`src/rtl/alu_pkg.sv`:
```
// Shared definitions for the ALU command sequencer: opcodes, data width,
// FSM states and the opcode carry-validity helper.
package alu_pkg;

    localparam int DW = 4;

    localparam logic [2:0] OP_ADD = 3'b000;
    localparam logic [2:0] OP_SUB = 3'b001;
    localparam logic [2:0] OP_AND = 3'b010;
    localparam logic [2:0] OP_OR  = 3'b011;
    localparam logic [2:0] OP_XOR = 3'b100;
    localparam logic [2:0] OP_NOT = 3'b101;
    localparam logic [2:0] OP_INC = 3'b110;
    localparam logic [2:0] OP_DEC = 3'b111;

    typedef enum logic [1:0] {
        IDLE = 2'd0,
        EXEC = 2'd1,
        RESP = 2'd2
    } state_t;

    // The ALU only drives a meaningful cout for arithmetic ops.
    function automatic logic op_has_carry(input logic [2:0] op);
        return (op == OP_ADD) || (op == OP_SUB) ||
               (op == OP_INC) || (op == OP_DEC);
    endfunction

endpackage

```
`src/rtl/alu_res_reg.sv`:
```
// Result holding register: captures the final ALU output and presents it
// over valid/ready until the consumer takes it.
module alu_res_reg
    import alu_pkg::*;
(
    input  logic          clk,
    input  logic          rst,
    input  logic          load,
    input  logic [2:0]    op,
    input  logic [DW-1:0] alu_y,
    input  logic          alu_cout,
    input  logic          alu_zero,
    input  logic          res_ready,
    output logic          res_valid,
    output logic [DW-1:0] res_y,
    output logic          res_cout,
    output logic          res_zero
);

    always_ff @(posedge clk) begin
        if (rst) begin
            res_valid <= 1'b0;
            res_y     <= '0;
            res_cout  <= 1'b0;
            res_zero  <= 1'b0;
        end else if (load) begin
            res_valid <= 1'b1;
            res_y     <= alu_y;
            res_cout  <= op_has_carry(op) & alu_cout;
            res_zero  <= alu_zero;
        end else if (res_valid && res_ready) begin
            res_valid <= 1'b0;
        end
    end

endmodule

```
`src/rtl/alu_cmd_seq.sv`:
```
// ALU command sequencer: cmd handshake -> registered ALU drive -> result
// handshake. ALU_CMD_SEQ_ACC_EN adds accumulator chaining and repeat count.
module alu_cmd_seq
    import alu_pkg::*;
(
    input  logic          clk,
    input  logic          rst,
    input  logic          cmd_valid,
    output logic          cmd_ready,
    input  logic [2:0]    cmd_op,
    input  logic [DW-1:0] cmd_a,
    input  logic [DW-1:0] cmd_b,
    input  logic          cmd_use_acc,
    input  logic          cmd_clr,
    input  logic [1:0]    cmd_rpt,
    output logic [DW-1:0] alu_a,
    output logic [DW-1:0] alu_b,
    output logic [2:0]    alu_sel,
    input  logic [DW-1:0] alu_y,
    input  logic          alu_cout,
    input  logic          alu_zero,
    output logic          res_valid,
    input  logic          res_ready,
    output logic [DW-1:0] res_y,
    output logic          res_cout,
    output logic          res_zero
);

    state_t        state;
    state_t        state_nxt;
    logic          accept;
    logic          last;
    logic          load_res;
    logic [DW-1:0] a_nxt;

`ifdef ALU_CMD_SEQ_ACC_EN
    logic [DW-1:0] acc;
    logic [1:0]    cnt;

    assign last  = (cnt == 2'd0);
    // A cleared accumulator must also feed zero on this same command.
    assign a_nxt = cmd_use_acc ? (cmd_clr ? '0 : acc) : cmd_a;
`else
    logic unused_cfg;

    assign unused_cfg = ^{cmd_use_acc, cmd_clr, cmd_rpt};
    assign last       = 1'b1;
    assign a_nxt      = cmd_a;
`endif

    assign cmd_ready = (state == IDLE) && !rst;
    assign accept    = cmd_valid && cmd_ready;
    assign load_res  = (state == EXEC) && last;

    always_comb begin
        state_nxt = state;
        unique case (state)
            IDLE:    if (accept)    state_nxt = EXEC;
            EXEC:    if (last)      state_nxt = RESP;
            RESP:    if (res_ready) state_nxt = IDLE;
            default:                state_nxt = IDLE;
        endcase
    end

    always_ff @(posedge clk) begin
        if (rst) begin
            state   <= IDLE;
            alu_a   <= '0;
            alu_b   <= '0;
            alu_sel <= '0;
`ifdef ALU_CMD_SEQ_ACC_EN
            acc     <= '0;
            cnt     <= '0;
`endif
        end else begin
            state <= state_nxt;
            if (accept) begin
                alu_sel <= cmd_op;
                alu_b   <= cmd_b;
                alu_a   <= a_nxt;
`ifdef ALU_CMD_SEQ_ACC_EN
                cnt     <= cmd_rpt;
                if (cmd_clr) acc <= '0;
`endif
            end
`ifdef ALU_CMD_SEQ_ACC_EN
            else if (state == EXEC) begin
                acc <= alu_y;
                // Feed the result back for the next iteration.
                if (!last) begin
                    alu_a <= alu_y;
                    cnt   <= cnt - 2'd1;
                end
            end
`endif
        end
    end

    alu_res_reg u_res (
        .clk       (clk),
        .rst       (rst),
        .load      (load_res),
        .op        (alu_sel),
        .alu_y     (alu_y),
        .alu_cout  (alu_cout),
        .alu_zero  (alu_zero),
        .res_ready (res_ready),
        .res_valid (res_valid),
        .res_y     (res_y),
        .res_cout  (res_cout),
        .res_zero  (res_zero)
    );

endmodule

```
`config.mk`:
```
export PLATFORM = asap7
export DESIGN_NAME = alu_cmd_seq
export DESIGN_NICKNAME = d
export VERILOG_FILES = /design/src/rtl/alu_pkg.sv /design/src/rtl/alu_res_reg.sv /design/src/rtl/alu_cmd_seq.sv
export SDC_FILE = /design/constraint.sdc
export NUM_CORES = 1
export LEC_CHECK = 0
export ABC_CLOCK_PERIOD_IN_PS = 185
export BUFFER_PORTS_ARGS = -buffer_cell BUFx2_ASAP7_75t_R
export CAP_MARGIN = 40
export CORE_MARGIN = 1
export CORE_UTILIZATION = 37
export CORNER = TC
export DETAILED_ROUTE_END_ITERATION = 10
export PLACE_DENSITY = 0.68
export SLEW_MARGIN = 10
export SYNTH_ARGS = -nofsm -noshare
export SYNTH_HDL_FRONTEND = slang
export SYNTH_SLANG_ARGS = --single-unit
```
`constraint.sdc`:
```
# times in ps, capacitances in fF
create_clock -name clk -period 185 [get_ports clk]
set_input_delay 37 -clock clk [delete_from_list [all_inputs] [get_ports clk]]
set_output_delay 37 -clock clk [all_outputs]
set_load 3 [all_outputs]
```
==> metrics.yaml, run 1 <==
fin_area_um2: 18.1
hold_class: "in2reg"
timing.final.crit_share: 1.11
rsz0062_at_grt: "true"
crit_top_cell: "AND2x4"
async_flop_share: 0
io_pins: 44
postLayoutCoreUtil: 0.548
ys_top_cells_by_count: "DFFHQNx1, INVx1, AOI211x1"
htreeDepth: 1
cp_slowest_cell: "DFFHQNx1"
num-nets-final: 170
drt-pass1-iter-count: 2
leakage_uw: 0.0163
wire_per_inst_um: 1.31
grt_pass1_wl_um: 410
clock.fmax_mhz: 4890
crit_path_start_kind: "register"
hold_viol: 0
gp_congestion: 0.486
port-buffer-count: 39
synthAdderAreaFrac: 0
cap_violations: 0
synth_xor_area_frac: 0.0125
avgSynthCellArea_um2: 0.144
synthToLayoutAreaGrowth_pct: 41.6
clock_latency_ps: 45
cts-buffers-inserted: 3
fin_crit_ps: 205
synthDistinctLibCells: 22
clkTransAtPathRegs_ps: 33
fin_skew_ps: 3.07
end_kind: "primary output"
syn_area_um2: 12.8
setup_viol: 1
place_area_um2: 16.8
cts-root-buf: "BUFx2"
drive_above_1_share: 0.559
drt_iter0_drc: 2
die_height_um: 7.88
violations: "setup timing"
grt_pass1_vias: 978
crit_chain: "AND2x4 > AND2x4 > BUFx6f"
relSlewSlack: 0.867
ys.flop_type: "DFFHQNx1"
synth_comb_area_leader: "compound AO/OA/AOI/OAI gates"
synth_top_area_frac: 0.456
r2r_setup_slack_ps: 0.6
slowest_delay_ps: 61
worstMarginPinSlew_ps: 42.4
synth_area_leaders: "DFFHQNx1, AOI211x1, AO21x2"
outcome: "complete, but fails checks"
peakVddDrop_mv: 6.92
diodes: 0
drcViolationCount: 0
ys_ff_latch: 20
drt_wl_total_um: 242
grt_usage: 0.0534
antenna_left: 0
required_ps: 148
fin_ws_ps: -19.7
hpwl_um: 187
cts_tree: "done"
die_w_um: 7.88
grt_max_degree: 13
maxSlewViolCount: 0
synth_compound_area_frac: 0.308
core_um2: 33.1
worstPathArrival_ps: 168
cts_hold_buf: 0
path_class: "reg2out"
ys_warn_count: 1
powerDensity_nw_per_um2: 14800
synth_simple_gate_area_frac: 0.105
cts_max_path_buffers: 2
synth_nets: 114
vias_per_cell: 5.02
gr-total-overflow: 0
syn_inst: 89
seq_area_frac_synth: 0.456
fp.dieArea_um2: 62.1
vias: 928
cts.sinks: 20
crit_fanout: 2
initial_core_util: 0.387
synth_area_leader_cell: "DFFHQNx1"
rows: 21
[critical path: cells and delay by family (launching register included)]
family | cells | cell delay, ps
flip-flops | 1 | 61
buffers and inverters | 1 | 17
AND/OR/NAND/NOR | 2 | 44
[area by class of cell]
type,count,area (um2)
sequential,20,5.83
inverter,21,0.933
timing repair buffer,55,4.42
clock buffer,3,0.219
multi-input combinational,44,5.50
tap,42,1.22
fill,189,14.9
[stage by stage]
step                setup TNS [ps]  power (uW)  instances  worst slack (ps)  hold slack (ps)
floorplan                        0         192         89              3.00             45.2
global placement                 0         211        171              14.1             62.3
detailed placement               0         211        171              12.7             62.4
CTS                          -22.1         266        179             -21.2             6.16
global route                 -72.4         276        185             -25.4             4.34
finish                       -19.7         268        185             -19.7             7.07
[power by group]
part	total (uW)	leakage, uW	switching (uW)	internal [uW]
logic	70.4	0.0116	33.4	36.9
clock network	54.6	0.000205	37.5	17.0
registers	143	0.00448	4.34	139
total	268	0.0163	75.3	193
[kinds of logic (layout without fill, tap and decap cells)]
logic type,count (synthesis),after routing
DFF,20,20
buffers and inverters,25,79
AOI/OAI and AO/OA,30,30
and+or+nand+nor,13,13
xor gates and xnor gates,1,1
[registers in the layout, summed over array words and instances, names as in the netlist]
| signal | flops |
|---|---|
| u_res.res_zero | 1 |
| u_res.res_valid | 1 |
| u_res.res_y | 4 |
| state | 2 |
| u_res.res_cout | 1 |
| alu_b | 4 |
| alu_sel | 3 |
| alu_a | 4 |
[final timing paths]
check	start	end	depth (start not counted)
max	state[0]$_SDFFE_PP0P_	cmd_ready	3
min reg2reg	u_res.res_cout$_SDFFE_PP0P_	u_res.res_cout$_SDFFE_PP0P_	2
max reg2reg	state[1]$_SDFFE_PP0P_	alu_b[2]$_SDFFE_PP0P_	4
min	cmd_b[1]	alu_b[1]$_SDFFE_PP0P_	2
[cell usage in the layout, fill, tap and decap left out, types with 2 or more instances in the layout]
| cell type | n |
|---|---|
| BUFx6f | 2 |
| DFFHQNx1 | 20 |
| BUFx3 | 18 |
| AND2x4 | 2 |
| AOI211x1 | 11 |
| OA211x2 | 5 |
| OR3x1 | 6 |
| INVx1 | 20 |
| BUFx2 | 38 |
| AO21x1 | 2 |
| AO21x2 | 9 |
[timing repair]
| item | in CTS | in global routing |
|---|---|---|
| setup buffers | 5 | 6 |
| gates resized for setup | 3 | 3 |
| endpoints found under the setup margin | 3 | 21 |
| pin swaps | 2 | 1 |
[layer usage]
layer  vias up  routed length [um]  global-route usage
M1         407                   -                   -
M2         442                  93               0.108
M3          61                 102               0.101
M4          18                  31              0.0299
M5           0                  14              0.0252
M6           0                   0                   0
M7           -                   0                   0
(Power assumes the default switching activity.)
==> run 2: changes to the inputs <==
- ABC_AREA: default -> 1
- ABC_CLOCK_PERIOD_IN_PS: 185 -> 245
- PLACE_DENSITY: 0.68 -> default
- clock period: 185 -> 245 ps (I/O delays scaled with it)
==> run 2 against run 1 <==
Effect of this change: area after synthesis is 28% higher; clock skew is 0.19 ps higher; critical path type unchanged; the flow now finishes without violations; sequential power is 24% lower; worst setup slack better by 31 ps.
==> metrics.yaml, run 2 <==
outcome: "complete, no violations"
maxSlewViolCount: 0  # unchanged
reg2reg_depth: 5  # +1
pwr-share-seq: 0.492  # -0.042
clkTransAtPathRegs_ps: 33  # about the same
grt_max_degree: 24  # +11
fin_ws_ps: 11.7  # +31.4 ps
layout_commonest_cell: "BUFx2"
diodes: 0  # unchanged
wl_m4_um: 19  # -39%
cts_tree: "done"
min-delay-start: "alu_y[1]"
crit_chain: "INVx2 > NOR3x2 > BUFx3"
holdPathStages: 3  # +1
clock_latency_ps: 46  # about the same
r2r-start: "state[1]$_SDFFE_PP0P_"
end_kind: "primary output"
synth_area_leaders: "DFFHQNx1, AO31x2, AOI21x1"
hold_class: "in2reg"
fin_crit_ps: 233
rsz0062_at_grt: "false"
crit_fanout: 4  # +2
synthDistinctLibCells: 22  # unchanged
r2r_setup_slack_ps: 53  # +53 ps
ys_ff_latch: 20  # unchanged
synth_most_common_cell: "INVx1"
port-buffer-count: 39  # unchanged
p_int_uw: 151  # -22%
timing.final.crit_share: 0.952
swShare: 0.318  # +0.0370
drt_iter0_drc: 11  # +9
cts-root-buf: "BUFx2"
syn_area_um2: 16.4  # +28%
io_pins: 44  # unchanged
leakage_uw: 0.0152  # -6.4%
synth_top_area_frac: 0.355  # -0.101
power_frac_comb: 0.287  # +0.025
postLayoutCoreUtil: 0.473  # -0.0747
grt_pass1_vias: 1047  # +7.1%
clock.fmax_mhz: 4290
cp_slowest_cell: "DFFHQNx1"
synthToLayoutAreaGrowth_pct: 23.0
drcViolationCount: 0  # unchanged
pre_cts_slack_ps: 50.0  # +37.4 ps
grt_usage: 0.0450  # -0.00844
wirelength_m2_um: 88  # -5.4%
wl_m3_um: 110  # +7.8%
required_ps: 196  # +48 ps
drive_above_1_share: 0.481  # -0.0789
cts_max_path_buffers: 2  # unchanged
crit_start: "state[1]$_SDFFE_PP0P_"
gr-total-overflow: 0  # unchanged
crit_path_start_kind: "register"
cp_top_family: "flip-flops"
fillCellCount: 229  # +21%
path_buf_inv: 2  # +1
cp.depth: 3  # unchanged
drt-pass1-iter-count: 2  # unchanged
synth_nets: 141  # +24%
grt_pass1_wl_um: 432  # +5.4%
htreeDepth: 1  # unchanged
async_flop_share: 0  # unchanged
cap_violations: 0  # unchanged
powerDensity_nw_per_um2: 10900  # -26%
setup_viol: 0  # -1
fin_setup_tns_ps: 0  # +19.7 ps
gp_congestion: 0.489  # +0.60%
peakVddDrop_mv: 2.60  # -62%
top_layer: "M5"
ys_top_cells_by_count: "INVx1, DFFHQNx1, AOI21x1"
r2r-end: "alu_sel[0]$_SDFFE_PP0P_"
slowest_delay_ps: 74  # +13 ps
hold_viol: 0  # unchanged
die_w_um: 8.66  # +9.9%
final_cell_mix: "BUFx2, INVx1, DFFHQNx1"
fin_skew_ps: 3.25  # +0.185 ps
hpwl_um: 214  # +14%
core_um2: 42.7  # +29%
crit_end: "cmd_ready"
syn_inst: 116  # +30%
clock_power_share: 0.221  # +0.018
antenna_left: 0  # unchanged
reg.largest.list: "alu_a x4, alu_b x4, u_res.res_y x4"
worstMarginPinSlew_ps: 129  # +87.0 ps
relSlewSlack: 0.596  # -0.272
vias: 1007  # +8.5%
ys.flop_type: "DFFHQNx1"
synth_area_leader_cell: "DFFHQNx1"
ys_warn_count: 1  # unchanged
worstPathArrival_ps: 184  # +17 ps
place_area_um2: 19.8  # +18%
fp.dieArea_um2: 75.1  # +21%
seq_area_frac_synth: 0.355  # -0.101
cts.sinks: 20  # unchanged
vias_per_cell: 4.99  # -0.62%
die_height_um: 8.66  # +9.9%
fin_area_um2: 20.2  # +12%
cts-buffers-inserted: 3  # unchanged
p_sw_uw: 70.2  # -6.8%
avgSynthCellArea_um2: 0.142  # -1.5%
initial_core_util: 0.385  # -0.00221
rows: 24  # +14%
num-nets-final: 180  # +5.9%
path_class: "reg2out"
wire_per_inst_um: 1.24  # -5.0%
drt_wl_total_um: 251  # +3.7%
[run 2: cell types whose count changed after synthesis, moves of 5 or more]
cell      previous run  this run
OA211x2              5         0
AO31x2               0        11
INVx1               20        30
AOI21x1              1        18
OAI21x1              0         5
AO21x2               9         0
AOI211x1            11         0
NOR2x2               0         9
OR3x1                6         1
[run 2: how the worst min path moves through the flow]
stage	slack [ps]	endpoint
2_1_floorplan	51	u_res.res_y[0]$_SDFFE_PP0P_
3_3_place_gp	53	u_res.res_y[0]$_SDFFE_PP0P_
3_5_place_dp	53	u_res.res_zero$_SDFFE_PP0P_
4_1_cts	18	u_res.res_y[1]$_SDFFE_PP0P_
5_1_grt	16	u_res.res_y[0]$_SDFFE_PP0P_
6_report	20	u_res.res_y[1]$_SDFFE_PP0P_
[run 2: power groups by stage]
stage,Combinational [uW],Clock (uW),Sequential [uW]
6_report,63.4,48.9,109
3_5_place_dp,63.7,0,113
4_1_cts,63.8,50.7,109
5_1_grt,66.6,53.7,109
2_1_floorplan,53.3,0,113
3_3_place_gp,63.0,0,113
[run 2: layer usage]
layer	GRT usage	vias up
M2	0.0863	493
M6	0	0
M7	0	-
M1	-	431
M3	0.0788	50
M5	0.0424	0
M4	0.0162	33
[run 2: layout make-up]
cell class,instances,area [um2],share of cell area
repair buffers,42,3.12,0.154
flip-flops and latches,20,5.83,0.289
clock buffers,4,0.335,0.0166
multi-input cells,55,8.02,0.397
inverters,33,1.50,0.0743
well taps,48,1.40,0.0693
[run 2: through the flow]
step	power (uW)	hold WS [ps]	cells
global route	229	15.8	202
CTS	223	17.9	201
global placement	176	52.5	197
finish	221	19.7	202
detailed placement	177	53.0	197
floorplan	166	51.4	116
[run 2: timing repair]
item	CTS	global route
hold buffers	0	0
setup buffers	0	1
hold endpoints to repair	0	0
gates resized for setup	0	1
endpoints found under the setup margin	0	1
[run 2: tightest hold or removal path, stage by stage]
cell	delay, ps
BUFx2	16
OAI21x1	11
AOI21x1	8
[run 2: cell families after synthesis]
family	after synthesis	share of synthesized area
buffers and inverters	41	0.157
AO/OA/AOI/OAI	36	0.331
flip-flops	20	0.355
AND/OR/NAND/NOR	18	0.147
XOR/XNOR	1	0.00976
==> run 3: changes to the inputs <==
- ABC_CLOCK_PERIOD_IN_PS: 245 -> 300
- CORE_UTILIZATION: 37 -> 50
- PLACE_DENSITY: default -> 0.8
- clock period: 245 -> 300 ps (I/O delays scaled with it)
==> run 3 against run 2 <==
Effect of this change: core utilization is 18 points higher; non-clock buffer count fell by 1; die area is 20% lower; total power down 18%; final area shrank 1.7%; largest cell class unchanged.
==> metrics.yaml, run 3 (synthesis gave the netlist of run 2 again) <==
fin_setup_tns_ps: 0  # unchanged
cts-buffers-inserted: 3  # unchanged
place_area_um2: 19.5  # -1.2%
worstMarginPinSlew_ps: 130  # +0.808 ps
gp_congestion: 0.496  # +1.4%
reg.largest.list: "alu_a x4, alu_b x4, u_res.res_y x4"
path_class: "reg2out"
final_cell_mix: "BUFx2, INVx1, DFFHQNx1"
peakVddDrop_mv: 6.81  # +160%
outcome: "complete, no violations"
drive_above_1_share: 0.477  # -0.00340
antenna_left: 0  # unchanged
grt_max_degree: 24  # unchanged
rsz0062_at_grt: "false"
holdPathStages: 3  # unchanged
gr-total-overflow: 0  # unchanged
drt_iter0_drc: 28  # +17
diodes: 0  # unchanged
leakage_uw: 0.0150  # -1.4%
fin_area_um2: 19.9  # -1.7%
maxSlewViolCount: 0  # unchanged
powerDensity_nw_per_um2: 9100  # -17%
relSlewSlack: 0.593  # -0.00252
placed_cells: 189  # -4.1%
rows: 20  # -17%
pre_cts_slack_ps: 90.9  # +40.9 ps
fin_total_pwr_uw: 181  # -18%
r2r-start: "state[1]$_SDFFE_PP0P_"
cts.sinks: 20  # unchanged
hpwl_um: 208  # -2.5%
fin_cells: 193  # -4.5%
grt_usage: 0.0579  # +0.0130
timing.final.crit_share: 0.816
cts-root-buf: "BUFx2"
clkTransAtPathRegs_ps: 34  # about the same
grt_pass1_wl_um: 435  # +0.69%
num-nets-final: 179  # -0.56%
cts_resized: 0  # unchanged
crit_fanout: 4  # unchanged
vias_per_cell: 5.10  # +2.3%
initial_core_util: 0.537  # +0.152
hold_viol: 0  # unchanged
drcViolationCount: 0  # unchanged
layout_commonest_cell: "BUFx2"
crit_start: "state[1]$_SDFFE_PP0P_"
reg2reg_depth: 5  # unchanged
drt-pass1-iter-count: 2  # unchanged
cap_violations: 0  # unchanged
min-delay-start: "alu_y[3]"
cts_setup_buffers: 0  # unchanged
port-buffer-count: 39  # unchanged
synthToLayoutAreaGrowth_pct: 20.9
hold_class: "in2reg"
cts_tree: "done"
fin_ws_ps: 55.2  # +43.5 ps
drt_wl_total_um: 251  # unchanged
setup_viol: 0  # unchanged
worstPathArrival_ps: 185  # about the same
fp.dieArea_um2: 59.8  # -20%
end_kind: "primary output"
wire_per_inst_um: 1.30  # +4.7%
die_w_um: 7.73  # -11%
grt_pass1_vias: 1080  # +3.2%
vias: 984  # -2.3%
clock_latency_ps: 46  # about the same
htreeDepth: 1  # unchanged
core_um2: 30.6  # -28%
clock.fmax_mhz: 4090
crit_path_start_kind: "register"
required_ps: 240  # +44 ps
io_pins: 44  # unchanged
fin_skew_ps: 3.59  # +0.337 ps
cts_max_path_buffers: 2  # unchanged
fin_crit_ps: 245
cts_hold_buf: 0  # unchanged
die_height_um: 7.73  # -11%
run 3: cell types whose count changed in the layout (fill, tap and decap cells not counted):
| cell | before | now |
|---|---|---|
| BUFx2 | 41 | 42 |
| BUFx3 | 4 | 2 |
run 3: routing by layer:
metal,GRT usage,part of all wire,vias to the layer above,routed length (um)
M1,-,-,429,-
M2,0.112,0.36,481,90
M3,0.107,0.45,50,112
M4,0.0343,0.10,24,26
M5,0.0336,0.088,0,22
M6,0,0,0,0
M7,0,0,-,0
run 3: final cells by class:
class	instances	area (um2)
fill	164	10.7
multi-input combinational	55	8.02
clock buffer	4	0.335
timing repair buffer	41	3.02
inverter	33	1.50
tap	40	1.17
sequential	20	5.83
run 3: report_power, final:
part,total [uW],switching (uW),internal [uW]
logic,51.5,30.9,20.6
clock network,40.6,24.2,16.4
registers,88.8,3.14,85.7
run 3: metrics by stage:
stage / hold slack, ps / utilization
after floorplan: 51.4 / -
after global placement: 52.7 / 0.638
after detailed placement: 53.1 / 0.638
after CTS: 28.4 / 0.649
after global routing: 25.9 / 0.649
final: 29.1 / 0.649
run 3: path summary, 6_finish.rpt:
path	end	slack, ps
min	u_res.res_y[3]$_SDFFE_PP0P_	29
min reg2reg	u_res.res_y[2]$_SDFFE_PP0P_	52
max	cmd_ready	55
max reg2reg	alu_a[2]$_SDFFE_PP0P_	108
run 3: worst max-delay path, stage by stage (launching register included):
cell and delay [ps]:
DFFHQNx1 76, INVx2 21, NOR3x2 14, BUFx2 26
